==> src/rtl/regfile_pkg.sv <==
// rtl/regfile_pkg.sv - shared defaults and byte-strobe merge helper for the register file
package regfile_pkg;

   localparam int XLEN_DEFAULT = 32;
   localparam int NREG_DEFAULT = 32;

   // One strobe bit selects between the stored byte and the incoming byte.
   function automatic logic [7:0] strb_merge(input logic [7:0] old_byte,
                                             input logic [7:0] new_byte,
                                             input logic       strb);
      return strb ? new_byte : old_byte;
   endfunction

endpackage

==> src/rtl/regfile_scoreboard.sv <==
// rtl/regfile_scoreboard.sv - pending-producer busy vector, operand stalls and busy popcount
module regfile_scoreboard
   import regfile_pkg::*;
#(
   parameter  int NREG = NREG_DEFAULT,
   parameter  int SW   = XLEN_DEFAULT / 8,
   localparam int AW   = $clog2(NREG)
) (
   input  logic          clk,
   input  logic          reset,
   input  logic [AW-1:0] rs1,
   input  logic [AW-1:0] rs2,
   input  logic          wea,
   input  logic [AW-1:0] rda,
   input  logic [SW-1:0] wstrba,
   input  logic          web,
   input  logic [AW-1:0] rdb,
   input  logic [SW-1:0] wstrbb,
   input  logic          iss_valid,
   input  logic [AW-1:0] iss_rd,
   output logic          stall1,
   output logic          stall2,
   output logic [AW:0]   busy_cnt
);

   logic [NREG-1:0] busy;
   logic [NREG-1:0] busy_next;
   logic [AW:0]     cnt_next;
   logic            wr_a;
   logic            wr_b;

   // A write with an all-zero strobe changes nothing, so it resolves nothing either.
   assign wr_a = wea && (|wstrba);
   assign wr_b = web && (|wstrbb);

   always_comb begin
      busy_next = busy;
      if (wr_a) busy_next[rda] = 1'b0;
      if (wr_b) busy_next[rdb] = 1'b0;
      // A new issue supersedes any producer completing on the same edge.
      if (iss_valid && (iss_rd != '0)) busy_next[iss_rd] = 1'b1;
      cnt_next = '0;
      for (int i = 0; i < NREG; i++) begin
         cnt_next = cnt_next + (AW+1)'(busy_next[i]);
      end
   end

   always_ff @(posedge clk or posedge reset) begin
      if (reset) begin
         busy     <= '0;
         busy_cnt <= '0;
      end else begin
         busy     <= busy_next;
         busy_cnt <= cnt_next;
      end
   end

   // busy[0] is never set, so x0 reads never stall.
   assign stall1 = !reset && busy[rs1] && !(wr_a && (rda == rs1)) && !(wr_b && (rdb == rs1));
   assign stall2 = !reset && busy[rs2] && !(wr_a && (rda == rs2)) && !(wr_b && (rdb == rs2));

endmodule

==> src/rtl/regfile_sb.sv <==
// rtl/regfile_sb.sv - dual-write byte-strobed register file with write-first reads and scoreboard
module regfile_sb
   import regfile_pkg::*;
#(
   parameter  int XLEN = XLEN_DEFAULT,
   parameter  int NREG = NREG_DEFAULT,
   localparam int AW   = $clog2(NREG),
   localparam int SW   = XLEN / 8
) (
   input  logic            clk,
   input  logic            reset,
   input  logic [AW-1:0]   rs1,
   input  logic [AW-1:0]   rs2,
   output logic [XLEN-1:0] rv1,
   output logic [XLEN-1:0] rv2,
   input  logic            wea,
   input  logic [AW-1:0]   rda,
   input  logic [SW-1:0]   wstrba,
   input  logic [XLEN-1:0] wdataa,
   input  logic            web,
   input  logic [AW-1:0]   rdb,
   input  logic [SW-1:0]   wstrbb,
   input  logic [XLEN-1:0] wdatab,
   input  logic            iss_valid,
   input  logic [AW-1:0]   iss_rd,
   output logic            stall1,
   output logic            stall2,
   input  logic [AW-1:0]   dbg_addr,
   output logic [XLEN-1:0] dbg_data,
   output logic [AW:0]     busy_cnt
);

   logic [XLEN-1:0] regs      [NREG];
   logic [XLEN-1:0] regs_next [NREG];

   function automatic logic [XLEN-1:0] merge_word(input logic [XLEN-1:0] old_w,
                                                  input logic [XLEN-1:0] new_w,
                                                  input logic [SW-1:0]   strb);
      logic [XLEN-1:0] w;
      for (int b = 0; b < SW; b++) begin
         w[8*b +: 8] = strb_merge(old_w[8*b +: 8], new_w[8*b +: 8], strb[b]);
      end
      return w;
   endfunction

   // Port B is merged after port A so its strobed bytes win on a shared target.
   always_comb begin
      for (int i = 0; i < NREG; i++) begin
         regs_next[i] = regs[i];
         if (i != 0) begin
            if (wea && (rda == AW'(i))) regs_next[i] = merge_word(regs_next[i], wdataa, wstrba);
            if (web && (rdb == AW'(i))) regs_next[i] = merge_word(regs_next[i], wdatab, wstrbb);
         end
      end
      regs_next[0] = '0;
   end

   always_comb begin
      rv1 = '0;
      if (!reset && (rs1 != '0)) begin
         rv1 = regs[rs1];
         if (wea && (rda == rs1)) rv1 = merge_word(rv1, wdataa, wstrba);
         if (web && (rdb == rs1)) rv1 = merge_word(rv1, wdatab, wstrbb);
      end
   end

   always_comb begin
      rv2 = '0;
      if (!reset && (rs2 != '0)) begin
         rv2 = regs[rs2];
         if (wea && (rda == rs2)) rv2 = merge_word(rv2, wdataa, wstrba);
         if (web && (rdb == rs2)) rv2 = merge_word(rv2, wdatab, wstrbb);
      end
   end

   always_ff @(posedge clk or posedge reset) begin
      if (reset) begin
         for (int i = 0; i < NREG; i++) regs[i] <= '0;
         dbg_data <= '0;
      end else begin
         for (int i = 0; i < NREG; i++) regs[i] <= regs_next[i];
         // Debug readout samples the pre-edge stored value.
         dbg_data <= regs[dbg_addr];
      end
   end

   regfile_scoreboard #(
      .NREG (NREG),
      .SW   (SW)
   ) u_scoreboard (
      .clk       (clk),
      .reset     (reset),
      .rs1       (rs1),
      .rs2       (rs2),
      .wea       (wea),
      .rda       (rda),
      .wstrba    (wstrba),
      .web       (web),
      .rdb       (rdb),
      .wstrbb    (wstrbb),
      .iss_valid (iss_valid),
      .iss_rd    (iss_rd),
      .stall1    (stall1),
      .stall2    (stall2),
      .busy_cnt  (busy_cnt)
   );

endmodule

==> config.mk <==
export PLATFORM = asap7
export DESIGN_NAME = regfile_sb
export DESIGN_NICKNAME = d
export VERILOG_FILES = /design/src/rtl/regfile_pkg.sv /design/src/rtl/regfile_scoreboard.sv /design/src/rtl/regfile_sb.sv
export SDC_FILE = /design/constraint.sdc
export NUM_CORES = 2
export LEC_CHECK = 0
export ABC_CLOCK_PERIOD_IN_PS = 15460
export BUFFER_PORTS_ARGS = -buffer_cell BUFx3_ASAP7_75t_R
export CAP_MARGIN = 20
export CELL_PAD_IN_SITES_DETAIL_PLACEMENT = 1
export CELL_PAD_IN_SITES_GLOBAL_PLACEMENT = 1
export CORE_MARGIN = 1
export CORE_UTILIZATION = 55
export CORNER = TC
export DETAILED_ROUTE_END_ITERATION = 6
export MAX_ROUTING_LAYER = M5
export PLACE_DENSITY = 0.95
export SLEW_MARGIN = 0
export SYNTH_ARGS = -nofsm -noshare
export SYNTH_HDL_FRONTEND = slang
export SYNTH_HIERARCHICAL = 1
export SYNTH_MINIMUM_KEEP_SIZE = 0
export SYNTH_SLANG_ARGS = --single-unit
==> constraint.sdc <==
# times in ps, capacitances in fF
create_clock -name clk -period 15460 [get_ports clk]
set_clock_uncertainty 15 [all_clocks]
set_input_delay 3092 -clock clk [delete_from_list [all_inputs] [get_ports clk]]
set_output_delay 3092 -clock clk [all_outputs]
set_load 1 [all_outputs]
==> asap7_excerpts/config.mk <==
# Excerpt of asap7/config.mk
# A value set with ?= is a default, which the design's own settings replace.
export DONT_USE_CELLS          = *x1p*_ASAP7* *xp*_ASAP7*
export DONT_USE_CELLS          += SDF* ICG*
export PLACE_DENSITY ?= 0.60
export MIN_ROUTING_LAYER       ?= M2
export MIN_CLK_ROUTING_LAYER   ?= M4
export MAX_ROUTING_LAYER       ?= M7
==> asap7_excerpts/tech.lef <==
# Excerpt of asap7/lef/asap7_tech_1x_201209.lef
LAYER M1
  TYPE ROUTING ;
  DIRECTION VERTICAL ;
  PITCH 0.036 ;
  WIDTH 0.018 ;
END M1
LAYER M2
  TYPE ROUTING ;
  DIRECTION HORIZONTAL ;
  WIDTH 0.018 ;
  PITCH 0.045 0.036 ;
END M2
LAYER M3
  TYPE ROUTING ;
  DIRECTION VERTICAL ;
  PITCH 0.036 ;
  WIDTH 0.018 ;
END M3
LAYER M4
  TYPE ROUTING ;
  DIRECTION HORIZONTAL ;
  PITCH 0.048 ;
  WIDTH 0.024 ;
END M4
LAYER M5
  TYPE ROUTING ;
  DIRECTION VERTICAL ;
  PITCH 0.048 ;
  WIDTH 0.024 ;
END M5
LAYER M6
  TYPE ROUTING ;
  DIRECTION HORIZONTAL ;
  PITCH 0.064 ;
  WIDTH 0.032 ;
END M6
LAYER M7
  TYPE ROUTING ;
  DIRECTION VERTICAL ;
  PITCH 0.064 ;
  WIDTH 0.032 ;
  TYPE ROUTING ;
  DIRECTION VERTICAL ;
END M7
# Excerpt of asap7/lef/asap7sc7p5t_28_R_1x_220121a.lef
SITE asap7sc7p5t
  CLASS CORE ;
  SIZE 0.054 BY 0.270 ;
END asap7sc7p5t
==> asap7_excerpts/setRC.tcl <==
# Excerpt of asap7/setRC.tcl
# Resistance in kohm and capacitance in fF, per um of wire. Final timing uses extracted values instead.
set_layer_rc -layer M2 -resistance 4.62311E-02 -capacitance 1.84542E-01
set_layer_rc -layer M3 -resistance 3.63251E-02 -capacitance 1.53955E-01
set_layer_rc -layer M4 -resistance 2.03083E-02 -capacitance 1.89434E-01
set_layer_rc -layer M5 -resistance 1.93005E-02 -capacitance 1.71593E-01
set_layer_rc -layer M6 -resistance 1.18619E-02 -capacitance 1.76146E-01
set_layer_rc -layer M7 -resistance 1.25311E-02 -capacitance 1.47030E-01
set_wire_rc -signal -resistance 3.23151E-02 -capacitance 1.73323E-01
set_wire_rc -clock -resistance 5.13971E-02 -capacitance 1.44549E-01
==> asap7_excerpts/cells.lib <==
/* Parts of the Liberty data used for synthesis and timing (excerpt, values as in the source). It
   holds, for a selection of cell families, the type with the most instances after synthesis. It
   also covers part of the worst setup path after layout. Some of that path's arcs have their delay
   table, with only the index points near the path's slews and loads. All files have the units and
   conditions of the first. Everything else is left out. */
/* asap7/lib/NLDM/asap7sc7p5t_AO_RVT_TT_nldm_211120.lib.gz */
library (asap7sc7p5t_AO_RVT_TT_nldm_211120) {
  delay_model : table_lookup;
  capacitive_load_unit (1,ff);
  leakage_power_unit : "1pW";
  time_unit : "1ps";
  voltage_unit : "1V";
  input_threshold_pct_fall : 50;
  input_threshold_pct_rise : 50;
  nom_temperature : 25;
  nom_voltage : 0.7;
  output_threshold_pct_fall : 50;
  output_threshold_pct_rise : 50;
  slew_lower_threshold_pct_fall : 10;
  slew_lower_threshold_pct_rise : 10;
  slew_upper_threshold_pct_fall : 90;
  slew_upper_threshold_pct_rise : 90;
  operating_conditions (PVT_0P7V_25C) {
    process : 1;
    temperature : 25;
    voltage : 0.7;
  }
  lu_table_template (delay_template_7x7_x1) {
    variable_1 : input_net_transition;
    variable_2 : total_output_net_capacitance;
  }
  cell (AO21x1_ASAP7_75t_R) {
    area : 0.08748;
    pin (Y) {
      direction : output;
      function : "(A1 * A2) + (B)";
      max_capacitance : 46.08;
      timing () {
        related_pin : "A2";
        timing_sense : positive_unate;
        timing_type : combinational;
        cell_fall (delay_template_7x7_x1) {
          index_1 ("10, 20");
          index_2 ("1.44, 2.88");
          values ( \
            "23.341, 28.467", \
            "26.3504, 31.5679" \
          );
        }
      }
    }
    pin (A1) {
      direction : input;
      capacitance : 0.556025;
    }
    pin (A2) {
      direction : input;
      capacitance : 0.57002;
    }
    pin (B) {
      direction : input;
      capacitance : 0.570737;
    }
  }
  cell (AO221x1_ASAP7_75t_R) {
    area : 0.1458;
    leakage_power () {
      value : 116.07;
    }
    pin (Y) {
      direction : output;
      function : "(A1 * A2) + (B1 * B2) + (C)";
      max_capacitance : 46.08;
    }
    pin (A1) {
      direction : input;
      capacitance : 0.47191;
    }
    pin (A2) {
      direction : input;
      capacitance : 0.437606;
    }
    pin (B1) {
      direction : input;
      capacitance : 0.517836;
    }
    pin (B2) {
      direction : input;
      capacitance : 0.484954;
    }
    pin (C) {
      direction : input;
      capacitance : 0.481658;
    }
  }
}
/* asap7/lib/NLDM/asap7sc7p5t_INVBUF_RVT_TT_nldm_220122.lib.gz */
library (asap7sc7p5t_INVBUF_RVT_TT_nldm_211120) {
  lu_table_template (delay_template_7x7_x1) {
    variable_1 : input_net_transition;
    variable_2 : total_output_net_capacitance;
  }
  cell (BUFx6f_ASAP7_75t_R) {
    area : 0.1458;
    pin (Y) {
      direction : output;
      function : "A";
      max_capacitance : 184.32;
      timing () {
        related_pin : "A";
        timing_sense : positive_unate;
        timing_type : combinational;
        cell_fall (delay_template_7x7_x1) {
          index_1 ("80, 160, 320");
          index_2 ("23.04, 46.08");
          values ( \
            "49.1103, 61.9839", \
            "61.3466, 74.2953", \
            "78.3292, 91.6669" \
          );
        }
      }
    }
    pin (A) {
      direction : input;
      capacitance : 1.20287;
    }
  }
  cell (INVx5_ASAP7_75t_R) {
    area : 0.10206;
    pin (Y) {
      direction : output;
      function : "!A";
      max_capacitance : 184.32;
      timing () {
        related_pin : "A";
        timing_sense : negative_unate;
        timing_type : combinational;
        cell_fall (delay_template_7x7_x1) {
          index_1 ("80, 160");
          index_2 ("46.08, 92.16, 184.32");
          values ( \
            "60.3366, 90.7784, 150.925", \
            "81.9166, 119.241, 180.032" \
          );
        }
      }
    }
    pin (A) {
      direction : input;
      capacitance : 2.90749;
    }
  }
}
/* asap7/lib/NLDM/asap7sc7p5t_OA_RVT_TT_nldm_211120.lib.gz */
library (asap7sc7p5t_OA_RVT_TT_nldm_211120) {
  lu_table_template (delay_template_7x7_x1) {
    variable_1 : input_net_transition;
    variable_2 : total_output_net_capacitance;
  }
  cell (OA211x2_ASAP7_75t_R) {
    area : 0.11664;
    pin (Y) {
      direction : output;
      function : "(A1 * B * C) + (A2 * B * C)";
      max_capacitance : 92.16;
      timing () {
        related_pin : "A2";
        timing_sense : positive_unate;
        timing_type : combinational;
        cell_fall (delay_template_7x7_x1) {
          index_1 ("5, 10, 20, 40, 80");
          index_2 ("1.44, 2.88, 5.76");
          values ( \
            "31.5578, 35.5282, 41.8861", \
            "32.887, 36.8456, 43.1907", \
            "35.7935, 39.7477, 46.1009", \
            "42.454, 46.3592, 52.7151", \
            "53.2941, 57.3994, 63.9327" \
          );
        }
      }
    }
    pin (A1) {
      direction : input;
      capacitance : 0.488092;
    }
    pin (A2) {
      direction : input;
      capacitance : 0.516908;
    }
    pin (B) {
      direction : input;
      capacitance : 0.393812;
    }
    pin (C) {
      direction : input;
      capacitance : 0.404454;
    }
  }
  cell (OA21x2_ASAP7_75t_R) {
    area : 0.10206;
    leakage_power () {
      value : 177.822;
    }
    pin (Y) {
      direction : output;
      function : "(A1 * B) + (A2 * B)";
      max_capacitance : 92.16;
    }
    pin (A1) {
      direction : input;
      capacitance : 0.554684;
    }
    pin (A2) {
      direction : input;
      capacitance : 0.584891;
    }
    pin (B) {
      direction : input;
      capacitance : 0.572654;
    }
  }
}
/* asap7/lib/NLDM/asap7sc7p5t_SEQ_RVT_TT_nldm_220123.lib */
library (asap7sc7p5t_SEQ_RVT_TT_nldm_220123) {
  cell (DFFASRHQNx1_ASAP7_75t_R) {
    area : 0.37908;
    leakage_power () {
      value : 288.555;
    }
    pin (QN) {
      direction : output;
      function : "IQN";
      max_capacitance : 46.08;
    }
    pin (CLK) {
      direction : input;
      capacitance : 0.462899;
    }
    pin (D) {
      direction : input;
      capacitance : 0.561679;
    }
    pin (RESETN) {
      direction : input;
      capacitance : 0.73979;
    }
    pin (SETN) {
      direction : input;
      capacitance : 1.07945;
    }
    ff (IQN,IQNN) {
      clear : "!SETN";
      clocked_on : "CLK";
      next_state : "!D";
      preset : "!RESETN";
    }
  }
}
/* asap7/lib/NLDM/asap7sc7p5t_SIMPLE_RVT_TT_nldm_211120.lib.gz */
library (asap7sc7p5t_SIMPLE_RVT_TT_nldm_211120) {
  cell (NAND2x1_ASAP7_75t_R) {
    area : 0.08748;
    leakage_power () {
      value : 91.2355;
    }
    pin (Y) {
      direction : output;
      function : "(!A) + (!B)";
      max_capacitance : 46.08;
    }
    pin (A) {
      direction : input;
      capacitance : 0.990183;
    }
    pin (B) {
      direction : input;
      capacitance : 0.990331;
    }
  }
}
======== The excerpt's cells in the synthesized netlist ========
cells by type
  library cell                   count  total area (um^2)
  NAND2x1                        1331   116.436
  DFFASRHQNx1                    1062   402.583
  OA21x2                         1058   107.979
  OA211x2                        973    113.491
  AO221x1                        944    137.635
  AO21x1                         810    70.859
  BUFx6f                         29     4.228
  types not in the excerpt (42)  4571   394.302
  total                          10778  1347.513

======== Slew, load and delay along the final worst setup path ========
With extracted wires. A load is pins plus wire; the timer also models wire resistance, so a delay can differ from the table's value at that load.
launch
  path kind ............................... input to output
  input arrival ........................... 3092.0 ps
arcs
  library cell  arc      edge in and out  input wire delay (ps)  input slew (ps)  load capacitance (fF)  arc delay (ps)  arrival at the output (ps)
  BUFx12        A to Y   rise to rise     0.1                    0.3              94.25                  31.6            3123.7
  INVx5         A to Y   rise to fall     38.7                   144.1            80.36                  69.8            3232.1
  BUFx6f        A to Y   fall to fall     6.0                    174.7            28.95                  56.9            3295.1
  BUFx24        A to Y   fall to fall     19.7                   76.5             56.08                  48.4            3363.2
  NAND2x1       A to Y   fall to rise     53.5                   172.3            9.47                   102.3           3519.0
  BUFx3         A to Y   rise to rise     1.2                    127.4            38.56                  64.3            3584.5
  OAI21x1       A2 to Y  rise to fall     46.9                   190.0            0.80                   24.3            3655.7
  OA211x2       A2 to Y  fall to fall     0.1                    32.6             1.38                   39.7            3695.6
  OA211x2       A2 to Y  fall to fall     0.3                    20.0             0.82                   34.1            3729.9
  AO21x1        A2 to Y  fall to fall     0.1                    13.2             2.60                   28.1            3758.1
  BUFx3         A to Y   fall to fall     0.8                    24.3             1.26                   23.0            3782.0
end of the path
  arrival ................................. 3782.1 ps
  data required time ...................... 12353.0 ps
  slack ................................... 8570.9 ps

==> impl_metrics.json <==
{
  "run_status": "complete, but fails checks",
  "failing_checks": "max-slew violations",
  "antenna-diode-count": 0,
  "post-route-cell-area_um2": 1390,
  "initial_core_util": 0.551,
  "net_count_final": 11300,
  "wl_m2_um": 13000,
  "avgRoutedWirePerCell_um": 4.98,
  "pre_cts_ws_ps": 8694,
  "die-width_um": 51.5,
  "htreeDepth": 3,
  "critPathLaunchType": "input pin",
  "p_leak_nw": 960,
  "drt_first_iter_violations": 7198,
  "maxClockFrequency_ghz": 0.145,
  "post-dp-hpwl_um": 37200,
  "ctsHoldBuffers": 0,
  "setup_repair_after_global_routing_missed_its_margin": "no",
  "ant_nets": 0,
  "cts-resized-gates": 0,
  "m4WireLength_um": 14600,
  "setup.reg_to_reg.worst_slack_ps": 14653,
  "ys_ff_latch": 1062,
  "power_switching_share": 0.379,
  "remaining_drc_errors": 0,
  "clock_sink_count": 1062,
  "comb_power_share": 0.458,
  "viasPerCell": 11.3,
  "cap_viol_max_count": 0,
  "postCtsSetupBuffers": 0,
  "multi_input_comb_area_um2": 820,
  "worst_pin_slew_ps": 394,
  "final_hold_viol_count": 0,
  "setup_viol": 0,
  "m3RoutedLength_um": 26600,
  "top_layer": "M5",
  "yosysWarnings": 33,
  "seqCellArea_um2": 403,
  "fin_hold_ws_ps": 55.0,
  "tcrit_tclk_final": 0.446,
  "clk_latency_ps": 111,
  "first_global_vias": 109000,
  "io_pins": 211,
  "grt.overflow.total": 0,
  "syn-instance-count": 10800,
  "critical_path_arrival_ps": 3782,
  "rows": 183,
  "grt_first_pass_wirelength_um": 78300,
  "clk_root_buffer_cell": "BUFx16f",
  "post_synth_instance_area_um2": 1350,
  "netlist-cell-type-count": 49,
  "cellPowerDensity_nw_per_um2": 286,
  "clkSlewWorstSetupHoldPaths_ps": 17,
  "report.final.slew_viol_count": 151,
  "worst_slack_ps": 8571,
  "pwr-share-seq": 0.332,
  "port_buffers": 210,
  "global_route.usage.total": 0.322,
  "areaGrowthSynthToFinish_pct": 3.34,
  "drt_wl_total_um": 58000,
  "switching_power_uw": 151,
  "cp.required_ps": 12353,
  "drive_above_1_share": 0.306,
  "clock_path_buffers": 3,
  "ys_dominant_reg_cell": "DFFASRHQNx1",
  "finalWorstPathRequiredPeriod_ps": 6889,
  "ys_seq_area_frac": 0.299,
  "most_common_cell_after_layout_fill_and_taps_aside": "NAND2x1",
  "worst_hold_path_type": "flip-flop to flip-flop",
  "gp_congestion": 0.792,
  "grt_start_max_net_pins": 151,
  "final_cell_mix": "NAND2x1, DFFASRHQNx1, TIEHIx1",
  "timing.slew.headroom": -0.231,
  "dr.pass1.iters": 7,
  "cts_made_buffers": 66,
  "via_count": 132000,
  "vertical_extent_of_the_die_um": 51.5,
  "int_power_uw": 246,
  "fill_cells": 17200,
  "criticalPathCategory": "input pin to primary output",
  "clock_power_share": 0.210,
  "die-area_um2": 2650,
  "vdd_ir_drop_max_mv": 0.563,
  "timing.critical_path.to_type": "primary output",
  "final_layout_setup_total_negative_slack_ps": 0,
  "timing.critical_path.cells": "BUFx12 > INVx5 > BUFx6f > BUFx24 > NAND2x1 > BUFx3 > OAI21x1 > OA211x2 > OA211x2 > AO21x1 > BUFx3",
  "fp.coreArea_um2": 2440,
  "crit_path_slowest_cell": "NAND2x1",
  "tritoncts": "done",
  "worst_path_largest_cell_delay_ps": 102,
  "post_dp_cell_area_um2": 1350,
  "worstPathMaxFanout": 103,
  "postSynth.asyncResetShare": 1.00,
  "syn_avg_cell_area_um2": 0.125
}
[Yosys cell counts, types with 23 or more instances]
library cell,instances,area share
DFFASRHQNx1,1062,0.30
AND4x1,23,0.0017
NOR2x1,626,0.041
AND2x4,41,0.0044
BUFx6f,29,0.0031
OA222x2,52,0.0068
OA21x2,1058,0.080
AO222x2,79,0.010
AND3x1,343,0.022
OR2x2,71,0.0046
AO21x1,810,0.053
BUFx2,918,0.050
AO32x1,125,0.011
INVx1,797,0.026
BUFx3,155,0.010
AOI21x1,26,0.0023
XOR2x2,25,0.0030
AND2x2,586,0.038
OR4x1,80,0.0061
OR3x1,250,0.016
OA211x2,973,0.084
AO221x1,944,0.10
AOI22x1,132,0.014
OAI21x1,94,0.0081
NAND2x1,1331,0.086
FAx1,25,0.0038
[cells by family after synthesis]
| group | Yosys count | synth area share |
|---|---|---|
| AO/OA/AOI/OAI | 4324 | 0.375 |
| AND/OR/NAND/NOR | 3384 | 0.225 |
| buffers and inverters | 1942 | 0.0929 |
| flip-flops | 1062 | 0.299 |
| XOR/XNOR | 39 | 0.00465 |
| adder cells (fa/ha/maj) | 25 | 0.00379 |
| other | 2 | 0.0000649 |
[layout make-up]
class / instances / share of cell area
Clock inverter: 18 / 0.00156
Timing Repair Buffer: 360 / 0.0275
Tap cell: 458 / 0.00959
Clock buffer: 99 / 0.0245
Inverter: 809 / 0.0258
Multi-Input combinational cell: 7772 / 0.589
Sequential cell: 1062 / 0.289
Tie cell: 1062 / 0.0334
[critical path, delay by kind of cell]
kind / cells / cell delay, ps
AOI/OAI and AO/OA: 4 / 126
and+or+nand+nor: 1 / 102
buffers and inverters: 6 / 294
[routing by layer]
layer	vias to the layer above	track usage
M2	68400	0.502
M3	20900	0.494
M6	0	-
M4	3281	0.138
M7	-	-
M1	38900	-
M5	0	0.0827
[sequential cells by signal (all words and copies together), names as in the netlist]
signal,cells
u_scoreboard/busy,32
dbg_data,32
u_scoreboard/busy_cnt,6
regs,992
[final timing paths]
check	endpoint	cells after the start	startpoint
max	rv2[2]	11	rs2[0]
min	regs[937]	1	regs[937]
max reg2reg	u_scoreboard/busy_cnt[4]	20	u_scoreboard/busy[9]
min reg2reg	regs[937]	1	regs[937]
max in group asynchronous	regs[509]	5	reset
min in group asynchronous	regs[777]	2	reset
[per-stage QoR]
step	util	instances	total power, mW
finish	0.570	11600	0.398
global route	0.570	11600	0.403
CTS	0.568	11600	0.390
detailed placement	0.553	11500	0.308
global placement	0.553	11500	0.302
floorplan	-	11800	0.284
[power groups by stage]
stage	Clock [mW]	Sequential (mW)	Combinational, mW
6_report	0.0834	0.132	0.182
5_1_grt	0.0843	0.133	0.186
4_1_cts	0.0819	0.131	0.177
3_5_place_dp	0	0.132	0.176
3_3_place_gp	0	0.131	0.171
2_1_floorplan	0	0.131	0.153
Power figures use the tool's default switching activity.
